This design was run with modified .lib files in place of the original ASAP7 PDK's. Gate delays, capacitances and power were changed (see the excerpt below), so these are not the results of the original ASAP7. The PDK's .lef, .gds and wire RC files are unchanged.

### src/rtl/sram_ctrl_pkg.sv
// Shared types and helpers for the external async SRAM arbiter/sequencer.
//   state_e   : sequencer states (see sram_arbiter for the state table)
//   cnt_width : width of the strobe down-counter, sized for the longer of
//               the read and write strobe lengths
package sram_ctrl_pkg;

  typedef enum logic [2:0] {
    ST_IDLE     = 3'd0,
    ST_RD       = 3'd1,
    ST_RD_DONE  = 3'd2,
    ST_WR_SETUP = 3'd3,
    ST_WR_PULSE = 3'd4,
    ST_WR_HOLD  = 3'd5
  } state_e;

  localparam logic PORT_P0 = 1'b0;
  localparam logic PORT_P1 = 1'b1;

  // $clog2(max(rd, we) + 1), never narrower than one bit.
  function automatic int cnt_width(input int unsigned rd_cycles,
                                   input int unsigned we_cycles);
    int unsigned longest;
    longest = (rd_cycles > we_cycles) ? rd_cycles : we_cycles;
    if (longest < 1) return 1;
    return $clog2(longest + 1);
  endfunction

endpackage

### src/rtl/sram_rr_arb.sv
// Two-way round-robin grant for the SRAM ports.
//   clk_i, reset_b_i : clock, async active-low reset
//   req_i[1:0]       : {port 1 request, port 0 request}
//   update_i         : the sequencer is accepting the grant this cycle
//   valid_o          : at least one port is requesting
//   grant_o          : index of the port that wins (0 or 1)
// last_grant resets to port 1 so port 0 wins the first contention.
module sram_rr_arb
  import sram_ctrl_pkg::*;
(
  input  logic       clk_i,
  input  logic       reset_b_i,
  input  logic [1:0] req_i,
  input  logic       update_i,
  output logic       valid_o,
  output logic       grant_o
);

  logic last_grant_q;
  logic last_grant_d;

  always_comb begin
    valid_o = |req_i;
    grant_o = PORT_P0;
    unique case (req_i)
      2'b01:   grant_o = PORT_P0;
      2'b10:   grant_o = PORT_P1;
      2'b11:   grant_o = ~last_grant_q;
      default: grant_o = PORT_P0;
    endcase
    last_grant_d = (update_i && valid_o) ? grant_o : last_grant_q;
  end

  always_ff @(posedge clk_i or negedge reset_b_i) begin
    if (!reset_b_i) begin
      last_grant_q <= PORT_P1;
    end else begin
      last_grant_q <= last_grant_d;
    end
  end

endmodule

### src/rtl/sram_arbiter.sv
// Two-port arbiter and strobe sequencer for a 256Kx16 asynchronous SRAM.
// Port 0 is the CPU path, port 1 a secondary master. Every ram_* output and
// every ack/rdata is a register, so nothing combinational reaches the pads.
//   clk_i, reset_b_i          : clock, async active-low reset
//   pN_req_i/we_i/addr_i/wdata_i : request, 1=write, word address, write data
//   pN_ack_o                  : one-cycle completion strobe
//   pN_rdata_o                : read data, valid while pN_ack_o=1, else 0
//   ram_cs_b_o/oe_b_o/we_b_o  : active-low SRAM strobes
//   ram_adr_o, ram_dout_o     : address and write data to the pads
//   ram_dout_en_o             : pad driver enable
//   ram_din_i                 : data from the pads
//
// state        | meaning
// -------------+-----------------------------------------------------------
// ST_IDLE      | strobes high, bus released; grant and latch a request
// ST_RD        | cs/oe low for RD_CYCLES; ram_din captured on the last edge
// ST_RD_DONE   | cs/oe high, ack + rdata to the granted port
// ST_WR_SETUP  | cs low, address/data driven, we still high
// ST_WR_PULSE  | we low for WE_CYCLES
// ST_WR_HOLD   | we high, cs and data still driven, ack to the granted port
module sram_arbiter
  import sram_ctrl_pkg::*;
#(
  parameter int unsigned ADDR_W    = 18,
  parameter int unsigned DATA_W    = 16,
  parameter int unsigned RD_CYCLES = 2,
  parameter int unsigned WE_CYCLES = 2
) (
  input  logic              clk_i,
  input  logic              reset_b_i,
  input  logic              p0_req_i,
  input  logic              p0_we_i,
  input  logic [ADDR_W-1:0] p0_addr_i,
  input  logic [DATA_W-1:0] p0_wdata_i,
  output logic              p0_ack_o,
  output logic [DATA_W-1:0] p0_rdata_o,
  input  logic              p1_req_i,
  input  logic              p1_we_i,
  input  logic [ADDR_W-1:0] p1_addr_i,
  input  logic [DATA_W-1:0] p1_wdata_i,
  output logic              p1_ack_o,
  output logic [DATA_W-1:0] p1_rdata_o,
  output logic              ram_cs_b_o,
  output logic              ram_oe_b_o,
  output logic              ram_we_b_o,
  output logic [ADDR_W-1:0] ram_adr_o,
  output logic [DATA_W-1:0] ram_dout_o,
  output logic              ram_dout_en_o,
  input  logic [DATA_W-1:0] ram_din_i
);

  localparam int CNT_W = cnt_width(RD_CYCLES, WE_CYCLES);
  localparam logic [CNT_W-1:0] RD_LOAD = CNT_W'(RD_CYCLES - 1);
  localparam logic [CNT_W-1:0] WE_LOAD = CNT_W'(WE_CYCLES - 1);
  localparam logic [CNT_W-1:0] CNT_ONE = CNT_W'(1);

  state_e            state_q, state_d;
  logic [CNT_W-1:0]  cnt_q, cnt_d;
  logic              gnt_q, gnt_d;
  logic              cs_b_q, cs_b_d;
  logic              oe_b_q, oe_b_d;
  logic              we_b_q, we_b_d;
  logic              dout_en_q, dout_en_d;
  logic [ADDR_W-1:0] adr_q, adr_d;
  logic [DATA_W-1:0] dout_q, dout_d;
  logic              ack0_q, ack0_d;
  logic              ack1_q, ack1_d;
  logic [DATA_W-1:0] rdata0_q, rdata0_d;
  logic [DATA_W-1:0] rdata1_q, rdata1_d;

  logic              arb_valid;
  logic              arb_grant;
  logic              arb_update;
  logic              sel_we;
  logic [ADDR_W-1:0] sel_addr;
  logic [DATA_W-1:0] sel_wdata;
  logic              ack_next;

  sram_rr_arb u_arb (
    .clk_i     (clk_i),
    .reset_b_i (reset_b_i),
    .req_i     ({p1_req_i, p0_req_i}),
    .update_i  (arb_update),
    .valid_o   (arb_valid),
    .grant_o   (arb_grant)
  );

  assign sel_we    = (arb_grant == PORT_P1) ? p1_we_i    : p0_we_i;
  assign sel_addr  = (arb_grant == PORT_P1) ? p1_addr_i  : p0_addr_i;
  assign sel_wdata = (arb_grant == PORT_P1) ? p1_wdata_i : p0_wdata_i;

  always_comb begin
    state_d    = state_q;
    cnt_d      = cnt_q;
    gnt_d      = gnt_q;
    adr_d      = adr_q;
    dout_d     = dout_q;
    arb_update = 1'b0;
    rdata0_d   = '0;
    rdata1_d   = '0;

    unique case (state_q)
      ST_IDLE: begin
        if (arb_valid) begin
          arb_update = 1'b1;
          gnt_d      = arb_grant;
          adr_d      = sel_addr;
          if (sel_we) begin
            dout_d  = sel_wdata;
            state_d = ST_WR_SETUP;
          end else begin
            cnt_d   = RD_LOAD;
            state_d = ST_RD;
          end
        end
      end
      ST_RD: begin
        if (cnt_q == '0) begin
          state_d = ST_RD_DONE;
          if (gnt_q == PORT_P1) rdata1_d = ram_din_i;
          else                  rdata0_d = ram_din_i;
        end else begin
          cnt_d = cnt_q - CNT_ONE;
        end
      end
      ST_RD_DONE: state_d = ST_IDLE;
      ST_WR_SETUP: begin
        cnt_d   = WE_LOAD;
        state_d = ST_WR_PULSE;
      end
      ST_WR_PULSE: begin
        if (cnt_q == '0) state_d = ST_WR_HOLD;
        else             cnt_d   = cnt_q - CNT_ONE;
      end
      ST_WR_HOLD: state_d = ST_IDLE;
      default:    state_d = ST_IDLE;
    endcase

    // Strobes are decoded from the next state so they change on the same
    // edge as the state register and stay glitch-free registered outputs.
    cs_b_d    = (state_d == ST_IDLE) || (state_d == ST_RD_DONE);
    oe_b_d    = (state_d != ST_RD);
    we_b_d    = (state_d != ST_WR_PULSE);
    dout_en_d = (state_d == ST_WR_SETUP) || (state_d == ST_WR_PULSE) ||
                (state_d == ST_WR_HOLD);
    ack_next  = (state_d == ST_RD_DONE) || (state_d == ST_WR_HOLD);
    ack0_d    = ack_next && (gnt_d == PORT_P0);
    ack1_d    = ack_next && (gnt_d == PORT_P1);
  end

  always_ff @(posedge clk_i or negedge reset_b_i) begin
    if (!reset_b_i) begin
      state_q   <= ST_IDLE;
      cnt_q     <= '0;
      gnt_q     <= PORT_P0;
      cs_b_q    <= 1'b1;
      oe_b_q    <= 1'b1;
      we_b_q    <= 1'b1;
      dout_en_q <= 1'b0;
      adr_q     <= '0;
      dout_q    <= '0;
      ack0_q    <= 1'b0;
      ack1_q    <= 1'b0;
      rdata0_q  <= '0;
      rdata1_q  <= '0;
    end else begin
      state_q   <= state_d;
      cnt_q     <= cnt_d;
      gnt_q     <= gnt_d;
      cs_b_q    <= cs_b_d;
      oe_b_q    <= oe_b_d;
      we_b_q    <= we_b_d;
      dout_en_q <= dout_en_d;
      adr_q     <= adr_d;
      dout_q    <= dout_d;
      ack0_q    <= ack0_d;
      ack1_q    <= ack1_d;
      rdata0_q  <= rdata0_d;
      rdata1_q  <= rdata1_d;
    end
  end

  assign p0_ack_o      = ack0_q;
  assign p1_ack_o      = ack1_q;
  assign p0_rdata_o    = rdata0_q;
  assign p1_rdata_o    = rdata1_q;
  assign ram_cs_b_o    = cs_b_q;
  assign ram_oe_b_o    = oe_b_q;
  assign ram_we_b_o    = we_b_q;
  assign ram_adr_o     = adr_q;
  assign ram_dout_o    = dout_q;
  assign ram_dout_en_o = dout_en_q;

endmodule

### config.mk
export PLATFORM = asap7
export DESIGN_NAME = sram_arbiter
export DESIGN_NICKNAME = d
export VERILOG_FILES = /design/src/rtl/sram_ctrl_pkg.sv /design/src/rtl/sram_rr_arb.sv /design/src/rtl/sram_arbiter.sv
export SDC_FILE = /design/constraint.sdc
export NUM_CORES = 1
export LEC_CHECK = 0
export BUFFER_PORTS_ARGS = -buffer_cell BUFx2_ASAP7_75t_R
export CORE_MARGIN = 1.2
export CORE_UTILIZATION = 27
export CORNER = WC
export CTS_CLUSTER_SIZE = 40
export DETAILED_ROUTE_END_ITERATION = 16
export GPL_TIMING_DRIVEN = 0
export PLACE_DENSITY = 0.56
export SYNTH_ARGS = -nofsm -noshare
export SYNTH_HDL_FRONTEND = slang
export SYNTH_SLANG_ARGS = --single-unit
export WC_NLDM_LIB_FILES = /design/modified/asap7sc7p5t_AO_RVT_SS_nldm_211120.lib /design/modified/asap7sc7p5t_INVBUF_RVT_SS_nldm_220122.lib /design/modified/asap7sc7p5t_OA_RVT_SS_nldm_211120.lib /design/modified/asap7sc7p5t_SIMPLE_RVT_SS_nldm_211120.lib /design/modified/asap7sc7p5t_SEQ_RVT_SS_nldm_220123.lib
### constraint.sdc
# times in ps, capacitances in fF
create_clock -name clk_i -period 500 [get_ports clk_i]
set_input_delay 100 -clock clk_i [delete_from_list [all_inputs] [get_ports clk_i]]
set_output_delay 100 -clock clk_i [all_outputs]
set_load 1 [all_outputs]
### asap7_excerpts/config.mk
# From asap7/config.mk (excerpt)
# A value set with ?= is a default, which the design's own settings replace.
export DONT_USE_CELLS          = *x1p*_ASAP7* *xp*_ASAP7*
export DONT_USE_CELLS          += SDF* ICG*
export MIN_ROUTING_LAYER       ?= M2
export MIN_CLK_ROUTING_LAYER   ?= M4
export MAX_ROUTING_LAYER       ?= M7
### asap7_excerpts/tech.lef
# From asap7/lef/asap7_tech_1x_201209.lef (excerpt)
LAYER M1
  TYPE ROUTING ;
  DIRECTION VERTICAL ;
  PITCH 0.036 ;
  WIDTH 0.018 ;
END M1
LAYER M2
  TYPE ROUTING ;
  DIRECTION HORIZONTAL ;
  WIDTH 0.018 ;
  PITCH 0.045 0.036 ;
END M2
LAYER M3
  TYPE ROUTING ;
  DIRECTION VERTICAL ;
  PITCH 0.036 ;
  WIDTH 0.018 ;
END M3
LAYER M4
  TYPE ROUTING ;
  DIRECTION HORIZONTAL ;
  PITCH 0.048 ;
  WIDTH 0.024 ;
END M4
LAYER M5
  TYPE ROUTING ;
  DIRECTION VERTICAL ;
  PITCH 0.048 ;
  WIDTH 0.024 ;
END M5
LAYER M6
  TYPE ROUTING ;
  DIRECTION HORIZONTAL ;
  PITCH 0.064 ;
  WIDTH 0.032 ;
END M6
LAYER M7
  TYPE ROUTING ;
  DIRECTION VERTICAL ;
  PITCH 0.064 ;
  WIDTH 0.032 ;
  TYPE ROUTING ;
  DIRECTION VERTICAL ;
END M7
# From asap7/lef/asap7sc7p5t_28_R_1x_220121a.lef (excerpt)
SITE asap7sc7p5t
  CLASS CORE ;
  SIZE 0.054 BY 0.270 ;
END asap7sc7p5t
### asap7_excerpts/setRC.tcl
# From asap7/setRC.tcl (excerpt)
# Resistance in kohm and capacitance in fF, per um of wire. Final timing uses extracted values instead.
set_layer_rc -layer M2 -resistance 4.62311E-02 -capacitance 1.84542E-01
set_layer_rc -layer M3 -resistance 3.63251E-02 -capacitance 1.53955E-01
set_layer_rc -layer M4 -resistance 2.03083E-02 -capacitance 1.89434E-01
set_layer_rc -layer M5 -resistance 1.93005E-02 -capacitance 1.71593E-01
set_layer_rc -layer M6 -resistance 1.18619E-02 -capacitance 1.76146E-01
set_layer_rc -layer M7 -resistance 1.25311E-02 -capacitance 1.47030E-01
set_wire_rc -signal -resistance 3.23151E-02 -capacitance 1.73323E-01
set_wire_rc -clock -resistance 5.13971E-02 -capacitance 1.44549E-01
### asap7_excerpts/modified/cells.lib
/* modified .lib (not the original values) */
/* An excerpt, not the whole library; the values are the modified ones that the flow read. Cells:
   for some kinds of gate, the type with the most total area after synthesis of run 1. Some cells of
   the worst setup path after synthesis of run 1 are included. Some of that path's arcs have their
   delay table, with only the index points near the path's slews and loads. Further tables are
   examples, with their first few index points only. All files have the units and conditions of the
   first. Everything else is left out. */
/* /design/modified/asap7sc7p5t_AO_RVT_SS_nldm_211120.lib (modified) */
library (asap7sc7p5t_AO_RVT_SS_nldm_211120) {
  delay_model : table_lookup;
  capacitive_load_unit (1,ff);
  leakage_power_unit : "1pW";
  time_unit : "1ps";
  voltage_unit : "1V";
  nom_voltage : 0.63;
  lu_table_template (delay_template_7x7_x1) {
    variable_1 : input_net_transition;
    variable_2 : total_output_net_capacitance;
  }
  power_lut_template (power_template_7x7_x1) {
    variable_1 : input_transition_time;
    variable_2 : total_output_net_capacitance;
  }
  cell (AOI21x1_ASAP7_75t_R) {
    area : 0.11664;
    leakage_power () {
      value : 2713.15;
    }
    pin (Y) {
      direction : output;
      function : "(!A1 * !B) + (!A2 * !B)";
      timing () {
        related_pin : "A1";
        timing_sense : negative_unate;
        timing_type : combinational;
        cell_rise (delay_template_7x7_x1) {
          index_1 ("5, 10, 20");
          index_2 ("0.36, 0.72, 1.44");
          values ( \
            "9.75605, 11.7472, 15.581", \
            "10.7191, 12.7247, 16.614", \
            "12.5416, 14.6451, 18.5549" \
          );
        }
      }
      internal_power () {
        related_pin : "B";
        when : "(!A1 * !A2)";
        rise_power (power_template_7x7_x1) {
          index_1 ("5, 10");
          index_2 ("0.36, 0.72, 1.44");
          values ( \
            "0.148482, 0.150301, 0.152069", \
            "0.145924, 0.146888, 0.14939" \
          );
        }
      }
    }
    pin (A1) {
      direction : input;
      capacitance : 1.1324;
    }
    pin (A2) {
      direction : input;
      capacitance : 0.973887;
    }
    pin (B) {
      direction : input;
      capacitance : 1.17298;
    }
  }
}
/* /design/modified/asap7sc7p5t_INVBUF_RVT_SS_nldm_220122.lib (modified) */
library (asap7sc7p5t_INVBUF_RVT_SS_nldm_211120) {
  lu_table_template (delay_template_7x7_x1) {
    variable_1 : input_net_transition;
    variable_2 : total_output_net_capacitance;
  }
  cell (BUFx2_ASAP7_75t_R) {
    area : 0.0729;
    leakage_power () {
      value : 1753.89;
    }
    pin (Y) {
      direction : output;
      function : "A";
      timing () {
        related_pin : "A";
        timing_sense : positive_unate;
        timing_type : combinational;
        cell_rise (delay_template_7x7_x1) {
          index_1 ("40, 80");
          index_2 ("2.88, 5.76, 11.52");
          values ( \
            "25.6175, 31.5214, 42.8712", \
            "31.9253, 37.9065, 49.3363" \
          );
        }
      }
    }
    pin (A) {
      direction : input;
      capacitance : 0.552085;
    }
  }
  cell (INVx1_ASAP7_75t_R) {
    area : 0.04374;
    leakage_power () {
      value : 940.52;
    }
    pin (Y) {
      direction : output;
      function : "!A";
      timing () {
        related_pin : "A";
        timing_sense : negative_unate;
        timing_type : combinational;
        cell_rise (delay_template_7x7_x1) {
          index_1 ("20, 40, 80, 160");
          index_2 ("1.44, 2.88");
          values ( \
            "18.6268, 27.2635", \
            "24.9484, 34.3224", \
            "33.4814, 46.4293", \
            "44.5107, 62.6026" \
          );
        }
      }
    }
    pin (A) {
      direction : input;
      capacitance : 0.735033;
    }
  }
}
/* /design/modified/asap7sc7p5t_OA_RVT_SS_nldm_211120.lib (modified) */
library (asap7sc7p5t_OA_RVT_SS_nldm_211120) {
  lu_table_template (delay_template_7x7_x1) {
    variable_1 : input_net_transition;
    variable_2 : total_output_net_capacitance;
  }
  cell (OA211x2_ASAP7_75t_R) {
    area : 0.11664;
    leakage_power () {
      value : 3097.71;
    }
    pin (Y) {
      direction : output;
      function : "(A1 * B * C) + (A2 * B * C)";
      timing () {
        related_pin : "A1";
        timing_sense : positive_unate;
        timing_type : combinational;
        cell_rise (delay_template_7x7_x1) {
          index_1 ("5, 10, 20");
          index_2 ("1.44, 2.88");
          values ( \
            "25.7271, 30.1637", \
            "26.6706, 31.0963", \
            "28.6842, 33.1229" \
          );
        }
      }
    }
    pin (A1) {
      direction : input;
      capacitance : 0.429892;
    }
    pin (A2) {
      direction : input;
      capacitance : 0.457333;
    }
    pin (B) {
      direction : input;
      capacitance : 0.346695;
    }
    pin (C) {
      direction : input;
      capacitance : 0.356398;
    }
  }
}
/* /design/modified/asap7sc7p5t_SIMPLE_RVT_SS_nldm_211120.lib (modified) */
library (asap7sc7p5t_SIMPLE_RVT_SS_nldm_211120) {
  lu_table_template (delay_template_7x7_x1) {
    variable_1 : input_net_transition;
    variable_2 : total_output_net_capacitance;
  }
  power_lut_template (power_template_7x7_x1) {
    variable_1 : input_transition_time;
    variable_2 : total_output_net_capacitance;
  }
  cell (AND2x2_ASAP7_75t_R) {
    area : 0.08748;
    leakage_power () {
      value : 3184.43;
    }
    pin (Y) {
      direction : output;
      function : "(A * B)";
      timing () {
        related_pin : "B";
        timing_sense : positive_unate;
        timing_type : combinational;
        cell_rise (delay_template_7x7_x1) {
          index_1 ("10, 20, 40");
          index_2 ("1.44, 2.88");
          values ( \
            "26.3816, 31.4386", \
            "29.2475, 34.2907", \
            "34.8475, 39.8701" \
          );
        }
      }
    }
    pin (A) {
      direction : input;
      capacitance : 0.425121;
    }
    pin (B) {
      direction : input;
      capacitance : 0.465869;
    }
  }
  cell (AND4x1_ASAP7_75t_R) {
    area : 0.10206;
    pin (Y) {
      direction : output;
      function : "(A * B * C * D)";
      timing () {
        related_pin : "D";
        timing_sense : positive_unate;
        timing_type : combinational;
        cell_rise (delay_template_7x7_x1) {
          index_1 ("20, 40");
          index_2 ("2.88, 5.76, 11.52");
          values ( \
            "56.8981, 74.3141, 107.517", \
            "59.831, 77.2493, 110.446" \
          );
        }
      }
    }
    pin (A) {
      direction : input;
      capacitance : 0.525408;
    }
    pin (B) {
      direction : input;
      capacitance : 0.485394;
    }
    pin (C) {
      direction : input;
      capacitance : 0.481944;
    }
    pin (D) {
      direction : input;
      capacitance : 0.500157;
    }
  }
  cell (NAND2x1_ASAP7_75t_R) {
    area : 0.08748;
    leakage_power () {
      value : 1489.05;
    }
    pin (Y) {
      direction : output;
      function : "(!A) + (!B)";
      timing () {
        related_pin : "A";
        timing_sense : negative_unate;
        timing_type : combinational;
        cell_rise (delay_template_7x7_x1) {
          index_1 ("5, 10");
          index_2 ("0.72, 1.44");
          values ( \
            "15.0962, 19.883", \
            "16.7544, 21.5823" \
          );
        }
      }
      internal_power () {
        related_pin : "B";
        rise_power (power_template_7x7_x1) {
          index_1 ("5, 10, 20");
          index_2 ("0.72, 1.44, 2.88");
          values ( \
            "0.0805137, 0.083032, 0.084864", \
            "0.077207, 0.0803603, 0.0825443", \
            "0.0746392, 0.0763402, 0.0795241" \
          );
        }
      }
    }
    pin (A) {
      direction : input;
      capacitance : 0.813911;
    }
    pin (B) {
      direction : input;
      capacitance : 0.813511;
    }
  }
  cell (NOR2x1_ASAP7_75t_R) {
    area : 0.08748;
    leakage_power () {
      value : 960.296;
    }
    pin (Y) {
      direction : output;
      function : "(!A * !B)";
      timing () {
        related_pin : "A";
        timing_sense : negative_unate;
        timing_type : combinational;
        cell_rise (delay_template_7x7_x1) {
          index_1 ("5, 10");
          index_2 ("0.72, 1.44");
          values ( \
            "12.1319, 16.1775", \
            "13.5518, 17.6274" \
          );
        }
      }
    }
    pin (A) {
      direction : input;
      capacitance : 1.17526;
    }
    pin (B) {
      direction : input;
      capacitance : 1.19457;
    }
  }
  cell (OR2x2_ASAP7_75t_R) {
    area : 0.08748;
    leakage_power () {
      value : 2024.85;
    }
    pin (Y) {
      direction : output;
      function : "(A) + (B)";
      timing () {
        related_pin : "A";
        timing_sense : positive_unate;
        timing_type : combinational;
        cell_rise (delay_template_7x7_x1) {
          index_1 ("5, 10");
          index_2 ("1.44, 2.88, 5.76");
          values ( \
            "15.3727, 18.4997, 24.1592", \
            "16.4824, 19.6064, 25.2838" \
          );
        }
      }
    }
    pin (A) {
      direction : input;
      capacitance : 0.402079;
    }
    pin (B) {
      direction : input;
      capacitance : 0.413798;
    }
  }
  cell (TIEHIx1_ASAP7_75t_R) {
    area : 0.04374;
    leakage_power () {
      value : 1.35422;
    }
    pin (H) {
      direction : output;
      function : "1";
    }
  }
  cell (XNOR2x2_ASAP7_75t_R) {
    area : 0.16038;
    leakage_power () {
      value : 4198.35;
    }
    pin (Y) {
      direction : output;
      function : "(A * B) + (!A * !B)";
      timing () {
        related_pin : "A";
        timing_sense : positive_unate;
        timing_type : combinational;
        when : "B";
        cell_rise (delay_template_7x7_x1) {
          index_1 ("5, 10, 20");
          index_2 ("1.44, 2.88");
          values ( \
            "20.9468, 24.8126", \
            "21.8161, 25.6833", \
            "23.5295, 27.3895" \
          );
        }
      }
    }
    pin (A) {
      direction : input;
      capacitance : 0.739797;
    }
    pin (B) {
      direction : input;
      capacitance : 0.704209;
    }
  }
}
/* /design/modified/asap7sc7p5t_SEQ_RVT_SS_nldm_220123.lib (modified) */
library (asap7sc7p5t_SEQ_RVT_SS_nldm_220123) {
  lu_table_template (delay_template_7x7) {
    variable_1 : input_net_transition;
    variable_2 : total_output_net_capacitance;
  }
  power_lut_template (passive_power_template_7x1) {
    variable_1 : input_transition_time;
  }
  cell (DFFASRHQNx1_ASAP7_75t_R) {
    area : 0.37908;
    leakage_power () {
      value : 3603.95;
    }
    pin (QN) {
      direction : output;
      function : "IQN";
      timing () {
        related_pin : "CLK";
        timing_sense : non_unate;
        timing_type : rising_edge;
        cell_fall (delay_template_7x7) {
          index_1 ("5, 10");
          index_2 ("2.88, 5.76");
          values ( \
            "89.3488, 107.022", \
            "90.945, 108.606" \
          );
        }
      }
    }
    pin (CLK) {
      direction : input;
      capacitance : 0.499079;
      internal_power () {
        when : "(!D * !RESETN * !SETN * !QN)";
        rise_power (passive_power_template_7x1) {
          index_1 ("5, 10");
          values ( \
            "0.178305, 0.176985" \
          );
        }
      }
    }
    pin (D) {
      direction : input;
      capacitance : 0.606983;
    }
    pin (RESETN) {
      direction : input;
      capacitance : 0.809629;
    }
    pin (SETN) {
      direction : input;
      capacitance : 1.18037;
    }
    ff (IQN,IQNN) {
      clear : "!SETN";
      clocked_on : "CLK";
      next_state : "!D";
      preset : "!RESETN";
    }
  }
}
Results with the modified .lib:
Word-level counts from Yosys, hierarchy flattened
Index checks and enable logic that the tools add are counted.
{"block": "totals", "regBits": 79, "latchBits": 0, "ramBits": 0, "rom_bits": 0, "inputBits": 90, "wordCells": 70, "mem_count": 0}
{"block": "op_classes", "n_addsub": 1, "mul": 0, "div_mod_pow": 0, "n_lt_le_gt_ge": 0, "n_eq_ne": 14, "shift": 0, "muxes": 23, "bitwise": 2, "reduce_logical": 16}
{"operator": "$mux 16", "count": 7}
{"operator": "$mux 18", "count": 1}
{"operator": "$pmux 3 s4", "count": 1}
{"operator": "$eq 3x2->1 const B", "count": 3}
{"operator": "$eq 3x3->1 const B", "count": 3}
{"operator": "$mux 3", "count": 3}
{"operator": "$mux 2", "count": 4}
{"operator": "$logic_not 3->1", "count": 2}
{"operator": "$ne 2x2->1 const B", "count": 3}
{"operator": "$pmux 2 s3", "count": 1}
{"operator": "$mux 1", "count": 5}
{"operator": "$eq 2x2->1 const B", "count": 2}
{"operator": "$logic_or 1x1->1", "count": 4}
{"operator": "$reduce_and 4->1", "count": 1}
{"operator": "$reduce_or 2->1", "count": 2}
{"operator": "$eq 3x1->1 const B", "count": 1}
{"operator": "$logic_and 1x1->1", "count": 3}
{"operator": "$ne 3x1->1 const B", "count": 1}
{"operator": "$ne 3x3->1 const B", "count": 1}
{"operator": "$reduce_and 3->1", "count": 1}
{"operator": "$reduce_bool 3->1", "count": 1}
{"operator": "$logic_not 2->1", "count": 1}
{"operator": "$not 1->1", "count": 2}
{"operator": "$pmux 1 s2", "count": 1}
{"operator": "2 further kinds", "count": 2}

Depth between registers and ports, before layout
Gate-level depths: netlist of run 1.
{"block": "depth", "depth_word": 9, "ltp_mapped": 7, "mapped_depth_nobuf": 5}

Hierarchy
A second synthesis of run 1 with hierarchy kept.
{"block": "hier_totals", "hier_cells": 403, "hier_area_um2": 56.250}
{"mod": "sram_arbiter", "instances": 1, "cells_each": 393, "area_per_inst_um2": 55.083, "seq_area_each_um2": 29.568}
{"mod": "sram_rr_arb", "instances": 1, "cells_each": 10, "area_per_inst_um2": 1.166, "seq_area_each_um2": 0.379}

Least setup slack after synthesis of run 1
No wires, ideal clock.
{"block": "synth_path", "path_type": "flip-flop to flip-flop", "startpoint": "reg state_q[0]", "endpoint": "reg rdata0_q[10], in the netlist p0_rdata_o[10]", "arrival_ps": 291.4, "t_required_ps": 471.2, "path_slack_ps": 179.8, "path_stages_with_launch": 6, "n_path_buf": 1, "period_less_slack_ps": 320.2, "cell_sequence": "DFFASRHQNx1 -> INVx1 -> AND2x2 -> AND4x1 -> BUFx2 -> AND2x2"}
{"block": "synth_between", "elab_chain_cells": 2}
{"element": "start, declared", "line_no": "sram_arbiter.sv:57", "text": "state_e state_q, state_d;"}
{"element": "start signal, assigned", "line_no": "sram_arbiter.sv:167", "text": "state_q <= state_d;"}
{"element": "$eq 3x1->1", "line_no": "sram_arbiter.sv:102", "text": "unique case (state_q)"}
{"element": "$mux 16", "line_no": "sram_arbiter.sv:102"}
{"element": "named net rdata0_d[10]", "line_no": "sram_arbiter.sv:68", "text": "logic [DATA_W-1:0] rdata0_q, rdata0_d;"}
{"element": "end signal, assigned", "line_no": "sram_arbiter.sv:178", "text": "rdata0_q <= rdata0_d;"}
{"element": "end, declared", "line_no": "sram_arbiter.sv:68"}
The timed path passes the listed nets, and every way through them passes these cells.
A chain may end at the register's enable or synchronous reset.

Worst setup path in the final report of run 1
{"block": "layout_path", "startpoint": "reg state_q[0]", "endpoint": "reg rdata1_q[8], in the netlist p1_rdata_o[8]"}
{"block": "layout_between", "elab_chain_cells": 2}
{"element": "$eq 3x1->1", "line_no": "sram_arbiter.sv:102"}
{"element": "$mux 16", "line_no": "sram_arbiter.sv:102"}
{"element": "named net rdata1_d[8]", "line_no": "sram_arbiter.sv:69", "text": "logic [DATA_W-1:0] rdata1_q, rdata1_d;"}
{"element": "end signal, assigned", "line_no": "sram_arbiter.sv:179", "text": "rdata1_q <= rdata1_d;"}
{"element": "end, declared", "line_no": "sram_arbiter.sv:69"}
The timed path passes the listed nets, and every way through them passes these cells.

Cells and area after synthesis of run 1, for the excerpt's cell types
{"cell": "DFFASRHQNx1", "count": 79, "area_um2": 29.947}
{"cell": "NAND2x1", "count": 55, "area_um2": 4.811}
{"cell": "AOI21x1", "count": 37, "area_um2": 4.316}
{"cell": "INVx1", "count": 95, "area_um2": 4.155}
{"cell": "AND2x2", "count": 38, "area_um2": 3.324}
{"cell": "OA211x2", "count": 20, "area_um2": 2.333}
{"cell": "AND4x1", "count": 18, "area_um2": 1.837}
{"cell": "BUFx2", "count": 17, "area_um2": 1.239}
{"cell": "NOR2x1", "count": 3, "area_um2": 0.262}
{"cell": "XNOR2x2", "count": 1, "area_um2": 0.160}
{"cell": "OR2x2", "count": 1, "area_um2": 0.087}
{"cell": "TIEHIx1", "count": 1, "area_um2": 0.044}
{"cell": "other types (15)", "count": 29, "area_um2": 3.251}
{"cell": "all cells", "count": 394, "area_um2": 55.768}

Cell delays on the worst setup path before layout of run 1
No wires, ideal clock.
{"block": "synth_launch", "path_type": "flip-flop to flip-flop", "launch_clock_arrival_ps": 0.0}
{"cell": "DFFASRHQNx1", "arc": "CLK to QN", "edge_in_out": "rise to fall", "in_slew_ps": 0.0, "output_load_fF": 4.73, "cell_delay_ps": 99.1}
{"cell": "INVx1", "arc": "A to Y", "edge_in_out": "fall to rise", "in_slew_ps": 66.6, "output_load_fF": 1.80, "cell_delay_ps": 33.6}
{"cell": "AND2x2", "arc": "A to Y", "edge_in_out": "rise to rise", "in_slew_ps": 40.5, "output_load_fF": 3.20, "cell_delay_ps": 39.2}
{"cell": "AND4x1", "arc": "D to Y", "edge_in_out": "rise to rise", "in_slew_ps": 27.5, "output_load_fF": 3.34, "cell_delay_ps": 60.8}
{"cell": "BUFx2", "arc": "A to Y", "edge_in_out": "rise to rise", "in_slew_ps": 52.2, "output_load_fF": 4.65, "cell_delay_ps": 31.2}
{"cell": "AND2x2", "arc": "B to Y", "edge_in_out": "rise to rise", "in_slew_ps": 24.0, "output_load_fF": 0.61, "cell_delay_ps": 27.5}
{"block": "synth_path_end", "arrival_ps": 291.4, "t_required_ps": 471.2, "path_slack_ps": 179.8}

Results with the modified .lib:
==> flow_summary.ini, run 1 <==
[drt]
vias = 4165
wl_m2_um = 535
dr_wl_m4_um = 120
drc_errors = 0
routed_via_density = 5.53
drtAntennaViolNets = 0
drt-total-wl_um = 1360
wl_per_cell_um = 1.80
wl_m3_um = 605
dr.pass1.iters = 3
drtIter0Drc = 77
top_layer = M5

[setup_path]
crit_cells = 5
cp_top_family = simple AND/OR/NAND/NOR gates
path_cells = INVx1 > AND2x2 > AND4x1 > BUFx2 > AND2x2
required_ps = 529
cp-end-kind = register
critPathLaunch = state_q[0]
cp_max_fo = 10
path_buf_inv = 2
path_class = register to register
worstRegToRegCells = 5
cp-start-kind = register
crit_top_cell = AND2x2
critPathMaxStageDelay_ps = 112
cp_slowest_cell = DFFASRHQNx1
rr_startpoint = state_q[0]
crit_arrival_ps = 391

[sta]
grt_setup_unrepaired = false
tightestPinTransition_ps = 136
relSlewSlack = 0.575
fmax_mhz = 2760
slew_viol_final = 0
period_share = 0.724
fin_setup_tns_ps = 0
clock_skew_ps = 4.23
finalHoldViolations = 0
period_minus_slack_ps = 362
worst_slack_ps = 138
setup_viol = 0

[run_status]
status = finished clean

[clocking]
cts_resized = 0
root_buffer = BUFx4
cts_max_level = 3
cts_tree = done
cts_hold_repair.buffers = 0
ctsLongestPathBuffers = 2
cts-buffers-inserted = 9
cts.clk_slew.worst_paths_ps = 26
post-cts-setup-buffer-count = 0
cts.sinks = 79
insertion_delay_ps = 56

[floorplan]
die-width_um = 16.8
core_area_um2 = 201
initial_core_util = 0.278
dieArea_um2 = 281
row_count = 52
die_h_um = 16.8
ios = 162

[global_routing]
grt_max_degree = 43
grt_overflow = 0
grt_pass1_wl_um = 2120
grt_pass1_vias = 4226
grt.total_usage = 0.0598

[job]
drv_cap = 0

[placed_design]
io_buffers = 161
gp_congestion = 0.533
dp.cells = 738
pre_cts_ws_ps = 131
dpl.hpwl_um = 1090

[power]
peakVddDrop_v = 0.00210
p_leak_uw = 0.814
cellPowerDensity_nw_per_um2 = 7560

[yosys]
synth_cells = 394
synth.distinct_cells = 27
yosysSeqAreaShare = 0.537
yosysWarnings = 1
syn_area_um2 = 55.8
ys_seq_elements = 79
synth_area_per_cell_um2 = 0.142

[cells_and_area]
fillers = 1056
syn2layout_area_growth_pct = 37.2
layout.nets = 735
fin_cells = 753
final_cell_mix = BUFx2, INVx1, DFFASRHQNx1, TIEHIx1, NAND2x1
final_common_cell = BUFx2
n_antenna_cell = 0
drive_gt1_frac = 0.414

[min_path]
hold_path_class = input port to asynchronous set/reset pin
==> flip-flops by register name, summed over array words and instances, names as in the netlist, 2 cells and up <==
register    cells
ram_adr_o      18
state_q         3
p1_rdata_o     16
cnt_q           2
p0_rdata_o     16
ram_dout_o     16
==> synth_stat cells <==
cell type,number,area (um2)
AND3x4,1,0.204
NAND2x1,55,4.81
OA211x2,20,2.33
XNOR2x2,1,0.160
DFFASRHQNx1,79,29.9
OR2x2,1,0.0875
AO21x1,5,0.437
AND4x1,18,1.84
INVx2,1,0.0583
OAI21x1,3,0.350
AO32x1,1,0.117
AO21x2,2,0.204
AND2x2,38,3.32
TIEHIx1,1,0.0437
AND3x1,2,0.175
NAND2x2,1,0.146
BUFx3,4,0.350
OA31x2,1,0.219
BUFx6f,1,0.146
BUFx4f,1,0.117
BUFx2,17,1.24
OA21x2,3,0.306
NOR2x1,3,0.262
AO22x1,1,0.131
INVx1,95,4.16
AOI21x1,37,4.32
AOI22x1,2,0.292
==> power by group <==
part / internal (uW) / switching [uW] / total [uW]
combinational: 109 / 153 / 263
sequential: 167 / 37.3 / 204
clock: 55.0 / 56.4 / 111
total: 331 / 247 / 578
==> through the flow <==
step | hold WS [ps] | instance area (um2) | util | power [uW]
global route | 55.4 | 76.5 | 0.381 | 610
CTS | 55.4 | 76.5 | 0.381 | 587
global placement | 71.8 | 73.9 | 0.368 | 471
detailed placement | 72.2 | 74.4 | 0.370 | 475
finish | 54.1 | 76.5 | 0.381 | 578
floorplan | 63.2 | 59.2 | - | 385
==> routing by layer <==
layer	up-vias	track usage
M5	0	0.0308
M3	237	0.110
M1	1627	-
M6	0	0
M7	-	0
M4	92	0.0245
M2	2209	0.131
==> cell type report <==
type,count,area [um2],share of cell area
clock inverter,3,0.219,0.00286
sequential,79,29.9,0.391
multi-input combinational,195,19.7,0.258
tap,104,3.03,0.0396
buffer,23,1.85,0.0242
tie,79,3.46,0.0452
clock buffer,12,1.91,0.0250
timing repair buffer,162,12.2,0.159
inverter,96,4.21,0.0551
==> final timing paths <==
kind	end	slack, ps
max	p1_rdata_o[8]	138
min in group clk_i	p0_rdata_o[5]	62
max reg2reg	p1_rdata_o[8]	138
max in group asynchronous	ram_we_b_o	339
min	ram_dout_o[9]	54
min reg2reg	ram_adr_o[14]	71
==> cells by family after synthesis <==
logic type	after synthesis	share of synthesized area
buf+inv	119	0.109
compound gates	75	0.156
simple gates	119	0.195
xor+xnor	1	0.00288
flops	79	0.537
other cells	1	0.000784
==> worst register-to-register path: stages, from the launching register on <==
cell,delay (ps)
DFFASRHQNx1,112
INVx1,40
AND2x2,43
AND4x1,71
BUFx2,39
AND2x2,32
(Power assumes the default switching activity.)
==> run 2, diff against run 1 <==
Settings changed: ABC_AREA set to 1.
Clock period 500 ps to 350 ps, I/O delays scaled along.
Results with the modified .lib:
==> run 2 against run 1 <==
Area after synthesis rose by 0.21%. Global-route usage fell by 0.051 points. Die area rose by 0.18%. Critical endpoint is now ram_dout_o[5]. Largest power group unchanged.
==> flow_summary.ini, run 2 <==
[placed_design]
gp_congestion = 0.537
io_buffers = 161
place_area_um2 = 74.7
dpl.hpwl_um = 1100
dp.cells = 735
pre_cts_ws_ps = -3.43

[clocking]
post-cts-setup-buffer-count = 0
cts_max_level = 3
cts_resized = 0
cts_hold_repair.buffers = 0
cts.clk_slew.worst_paths_ps = 26
ctsLongestPathBuffers = 2
cts_tree = done
insertion_delay_ps = 56
root_buffer = BUFx4
cts.sinks = 79
cts-buffers-inserted = 9

[floorplan]
die-width_um = 16.8
dieArea_um2 = 282
ios = 162
initial_core_util = 0.278
core_area_um2 = 201
die_h_um = 16.8
row_count = 52

[setup_path]
worstRegToRegCells = 7
cp_max_fo = 10
critPathMaxStageDelay_ps = 99
cp_slowest_cell = DFFASRHQNx1
cp-end-kind = register
path_buf_inv = 3
crit_arrival_ps = 361
r2r_slack_ps = 21
path_class = register to register
rr_startpoint = state_q[1]
r2r-end = ram_dout_o[5]
path_cells = NAND2x1 > OR3x1 > BUFx2 > BUFx2 > BUFx2 > OAI21x1 > OAI21x1
cp-start-kind = register
cp_top_family = buffers and inverters
crit_top_cell = BUFx2
required_ps = 381

[cells_and_area]
n_antenna_cell = 0
drive_gt1_frac = 0.407
seq_area_um2 = 29.9
fin_cells = 757
multi_input_area_um2 = 20.2
final_cell_mix = BUFx2, INVx1, DFFASRHQNx1, TIEHIx1, OAI21x1
fin_area_um2 = 77.0
fillers = 1058
syn2layout_area_growth_pct = 37.8
largest_reg_flops = 18
layout.nets = 738
final_common_cell = BUFx2

[drt]
wl_per_cell_um = 1.79
drc_errors = 0
drtAntennaViolNets = 0
vias = 4230
dr.pass1.iters = 3
drtIter0Drc = 51
drt-total-wl_um = 1360
routed_via_density = 5.59

[global_routing]
grt.total_usage = 0.0593
grt_overflow = 0
grt_max_degree = 38
grt_pass1_wl_um = 2140
grt_pass1_vias = 4293

[sta]
period_minus_slack_ps = 329
period_share = 0.941
setup_viol = 0
hold_slack_ps = 10.1
fmax_mhz = 3040
clock_skew_ps = 4.07
worst_slack_ps = 20.6
slew_viol_final = 0
grt_setup_unrepaired = false
relSlewSlack = 0.701
finalHoldViolations = 0
tightestPinTransition_ps = 95.7

[yosys]
ys_seq_elements = 79
synth_top_area_share = 0.536
synth_common_cells = INVx1, DFFASRHQNx1, OAI21x1
synth-main-ff-cell = DFFASRHQNx1
synth_cells = 390
yosysWarnings = 1
synth_area_per_cell_um2 = 0.143
synth_top_area_cell = DFFASRHQNx1
synth.distinct_cells = 18
ys_top_cells_by_area = DFFASRHQNx1, OAI21x1, INVx1, AND2x2, AND3x1
postSynth.asyncResetShare = 1.00
syn_area_um2 = 55.9
yosysSeqAreaShare = 0.536
yosysMostFrequentCell = INVx1

[power]
p_total_uw = 823
cellPowerDensity_nw_per_um2 = 10700
p_leak_uw = 0.809
peakVddDrop_v = 0.00221

[min_path]
hold_path_class = input port to asynchronous set/reset pin

[run_status]
status = finished clean

[job]
drv_cap = 0
-- run 2: changes by cell type after synthesis, moves of 14 or more --
cell     previous run  this run
NAND2x1            55         7
AND4x1             18         0
OA211x2            20         0
OAI21x1             3        43
AO21x1              5        19
AND3x1              2        33
AOI21x1            37        19
OA22x2              0        18
-- run 2: worst max path at each step --
stage | from | end | cells past startpoint
after floorplan | state_q[0] | ram_dout_o[0] | 7
after global placement | p0_req_i | ram_dout_o[13] | 8
after detailed placement | p0_req_i | ram_dout_o[5] | 8
after CTS | u_arb.last_grant_q | ram_dout_o[4] | 6
after global routing | state_q[2] | ram_dout_o[5] | 7
final | state_q[1] | ram_dout_o[5] | 7
-- run 2: power by group --
| group | total (uW) | internal, uW | switching (uW) |
|---|---|---|---|
| Clock | 146 | 60.9 | 84.8 |
| Combinational | 413 | 164 | 248 |
| Sequential | 265 | 236 | 29.0 |
-- run 2: metal layers --
metal  wire length, um  global-route usage  vias to the layer above
M1                   -                   -                     1659
M2                 518               0.123                     2231
M3                 579               0.109                      258
M4                 172              0.0353                       78
M5                  85              0.0264                        4
M6                   0                   0                        0
M7                   0                   0                        -
-- run 2: cells by family after synthesis --
kind of cell           synth area share
DFF                               0.536
and+or+nand+nor                   0.153
AOI/OAI and AO/OA                 0.208
other                          0.000783
buffers and inverters             0.102
-- run 2: layout make-up --
type / instances / area share
Sequential cell: 79 / 0.389
Multi-Input combinational cell: 197 / 0.262
Timing Repair Buffer: 169 / 0.166
Inverter: 92 / 0.0524
Tie cell: 79 / 0.0449
Tap cell: 104 / 0.0394
Buffer: 21 / 0.0218
Clock buffer: 11 / 0.0191
Clock inverter: 5 / 0.00530
-- run 2: through the flow --
stage	TNS, ps	utilization
final	0	0.383
after global routing	0	0.383
after CTS	0	0.381
after detailed placement	-27.3	0.372
after global placement	0	0.369
after floorplan	0	-
==> run 3, diff against run 2 <==
Settings changed: BUFFER_PORTS_ARGS -buffer_cell BUFx2_ASAP7_75t_R to unset, DONT_BUFFER_PORTS set to 1, PLACE_DENSITY 0.56 to 0.49.
Results with the modified .lib:
==> run 3 against run 2 <==
Clock skew up 0.60 ps. Critical endpoint is now ram_adr_o[14]. Largest cell class unchanged. Global-route usage decreased by 0.42 points. Largest power group unchanged. Die area did not move. Final area decreased by 15%.
==> flow_summary.ini, run 3 (same netlist as run 2, synthesis figures left out) <==
[sta]
setup_viol = 0
finalHoldViolations = 0
period_share = 0.950
hold_slack_ps = 4.80
clock_skew_ps = 4.67
period_minus_slack_ps = 332
grt_setup_unrepaired = false
fin_setup_tns_ps = 0
slew_viol_final = 0
fmax_mhz = 3010
tightestPinTransition_ps = 168
relSlewSlack = 0.474

[clocking]
cts_max_level = 3
cts_tree = done
insertion_delay_ps = 58
cts-buffers-inserted = 9
ctsLongestPathBuffers = 2
cts.sinks = 79
root_buffer = BUFx4
cts.clk_slew.worst_paths_ps = 29

[cells_and_area]
final_common_cell = INVx1
n_antenna_cell = 0
seq_area_um2 = 29.9
drive_gt1_frac = 0.214
fillers = 995
layout.nets = 576
multi_input_area_um2 = 20.2
fin_cells = 595
syn2layout_area_growth_pct = 16.6
final_cell_mix = INVx1, DFFASRHQNx1, TIEHIx1, OAI21x1, AND2x2
fin_area_um2 = 65.1
largest_reg_flops = 18

[global_routing]
grt_pass1_vias = 3607
grt.total_usage = 0.0551
grt_pass1_wl_um = 1940
grt_overflow = 0
grt_max_degree = 80

[setup_path]
cp-start-kind = register
crit_top_cell = BUFx2
crit_arrival_ps = 363
path_cells = NAND2x1 > OR3x1 > BUFx2 > INVx1 > BUFx2 > BUFx2 > OA22x2
cp-end-kind = register
cp_slowest_cell = DFFASRHQNx1
rr_startpoint = state_q[1]
required_ps = 381
worstRegToRegCells = 7
cp_max_fo = 10
critPathLaunch = state_q[1]
critPathMaxStageDelay_ps = 95
path_class = register to register

[drt]
routed_via_density = 6.01
drt-total-wl_um = 1280
wl_per_cell_um = 2.15
vias = 3576
dr.pass1.iters = 3
drtAntennaViolNets = 0
drtIter0Drc = 87
drc_errors = 0

[job]
drv_cap = 0

[floorplan]
core_area_um2 = 201
die-width_um = 16.8
dieArea_um2 = 282
ios = 162
die_h_um = 16.8
initial_core_util = 0.278
row_count = 52

[power]
peakVddDrop_v = 0.00240
p_total_uw = 758
p_leak_uw = 0.620
cellPowerDensity_nw_per_um2 = 11600

[run_status]
status = finished clean

[placed_design]
gp_congestion = 0.525
dpl.hpwl_um = 989
place_area_um2 = 62.3
dp.cells = 572
io_buffers = 0

[min_path]
hold_path_class = input port to asynchronous set/reset pin
[run 3: through the flow]
step	setup slack [ps]	utilization
after global routing	2.47	0.324
after global placement	8.97	0.310
after detailed placement	6.27	0.310
after CTS	4.08	0.322
after floorplan	42.3	-
final	17.6	0.324
[run 3: timing repair]
action,CTS,global route
hold endpoints to repair,79,0
hold buffers,1,0
setup buffers,0,6
endpoints found under the setup margin,0,20
[run 3: power by group]
group / switching [uW] / internal [uW] / total, uW
registers: 29.9 / 236 / 266
clock network: 91.6 / 62.5 / 154
logic: 226 / 112 / 339
[run 3: worst paths after layout]
check                                     end  slack (ps)
setup / recovery                ram_adr_o[14]          18
hold / removal                 ram_dout_o[12]           5
setup reg to reg                ram_adr_o[14]          18
hold reg to reg            u_arb.last_grant_q          69
max in group asynchronous          ram_oe_b_o         249
min in group clk_i             p0_rdata_o[11]           7
[run 3: cell type report]
cell class / instances / share of cell area
Clock inverter: 5 / 0.0107
Multi-Input combinational cell: 197 / 0.310
Sequential cell: 79 / 0.460
Clock buffer: 11 / 0.0226
Tie cell: 79 / 0.0530
Buffer: 21 / 0.0257
Tap cell: 104 / 0.0466
Inverter: 92 / 0.0622
Timing Repair Buffer: 7 / 0.00962
[run 3: worst max-delay path: cells and delay by family (launching register included)]
family | cells | cell delay (ps)
buffers and inverters | 4 | 118
DFF | 1 | 95
and+or+nand+nor | 2 | 62
AOI/OAI and AO/OA | 1 | 25
[run 3: routing by layer]
layer | global-route usage | routed length, um | share of wire
M2 | 0.113 | 487 | 0.38
M3 | 0.0967 | 523 | 0.41
M4 | 0.0412 | 181 | 0.14
M5 | 0.0237 | 87 | 0.068
M6 | 0 | 0 | 0
M7 | 0 | 0 | 0
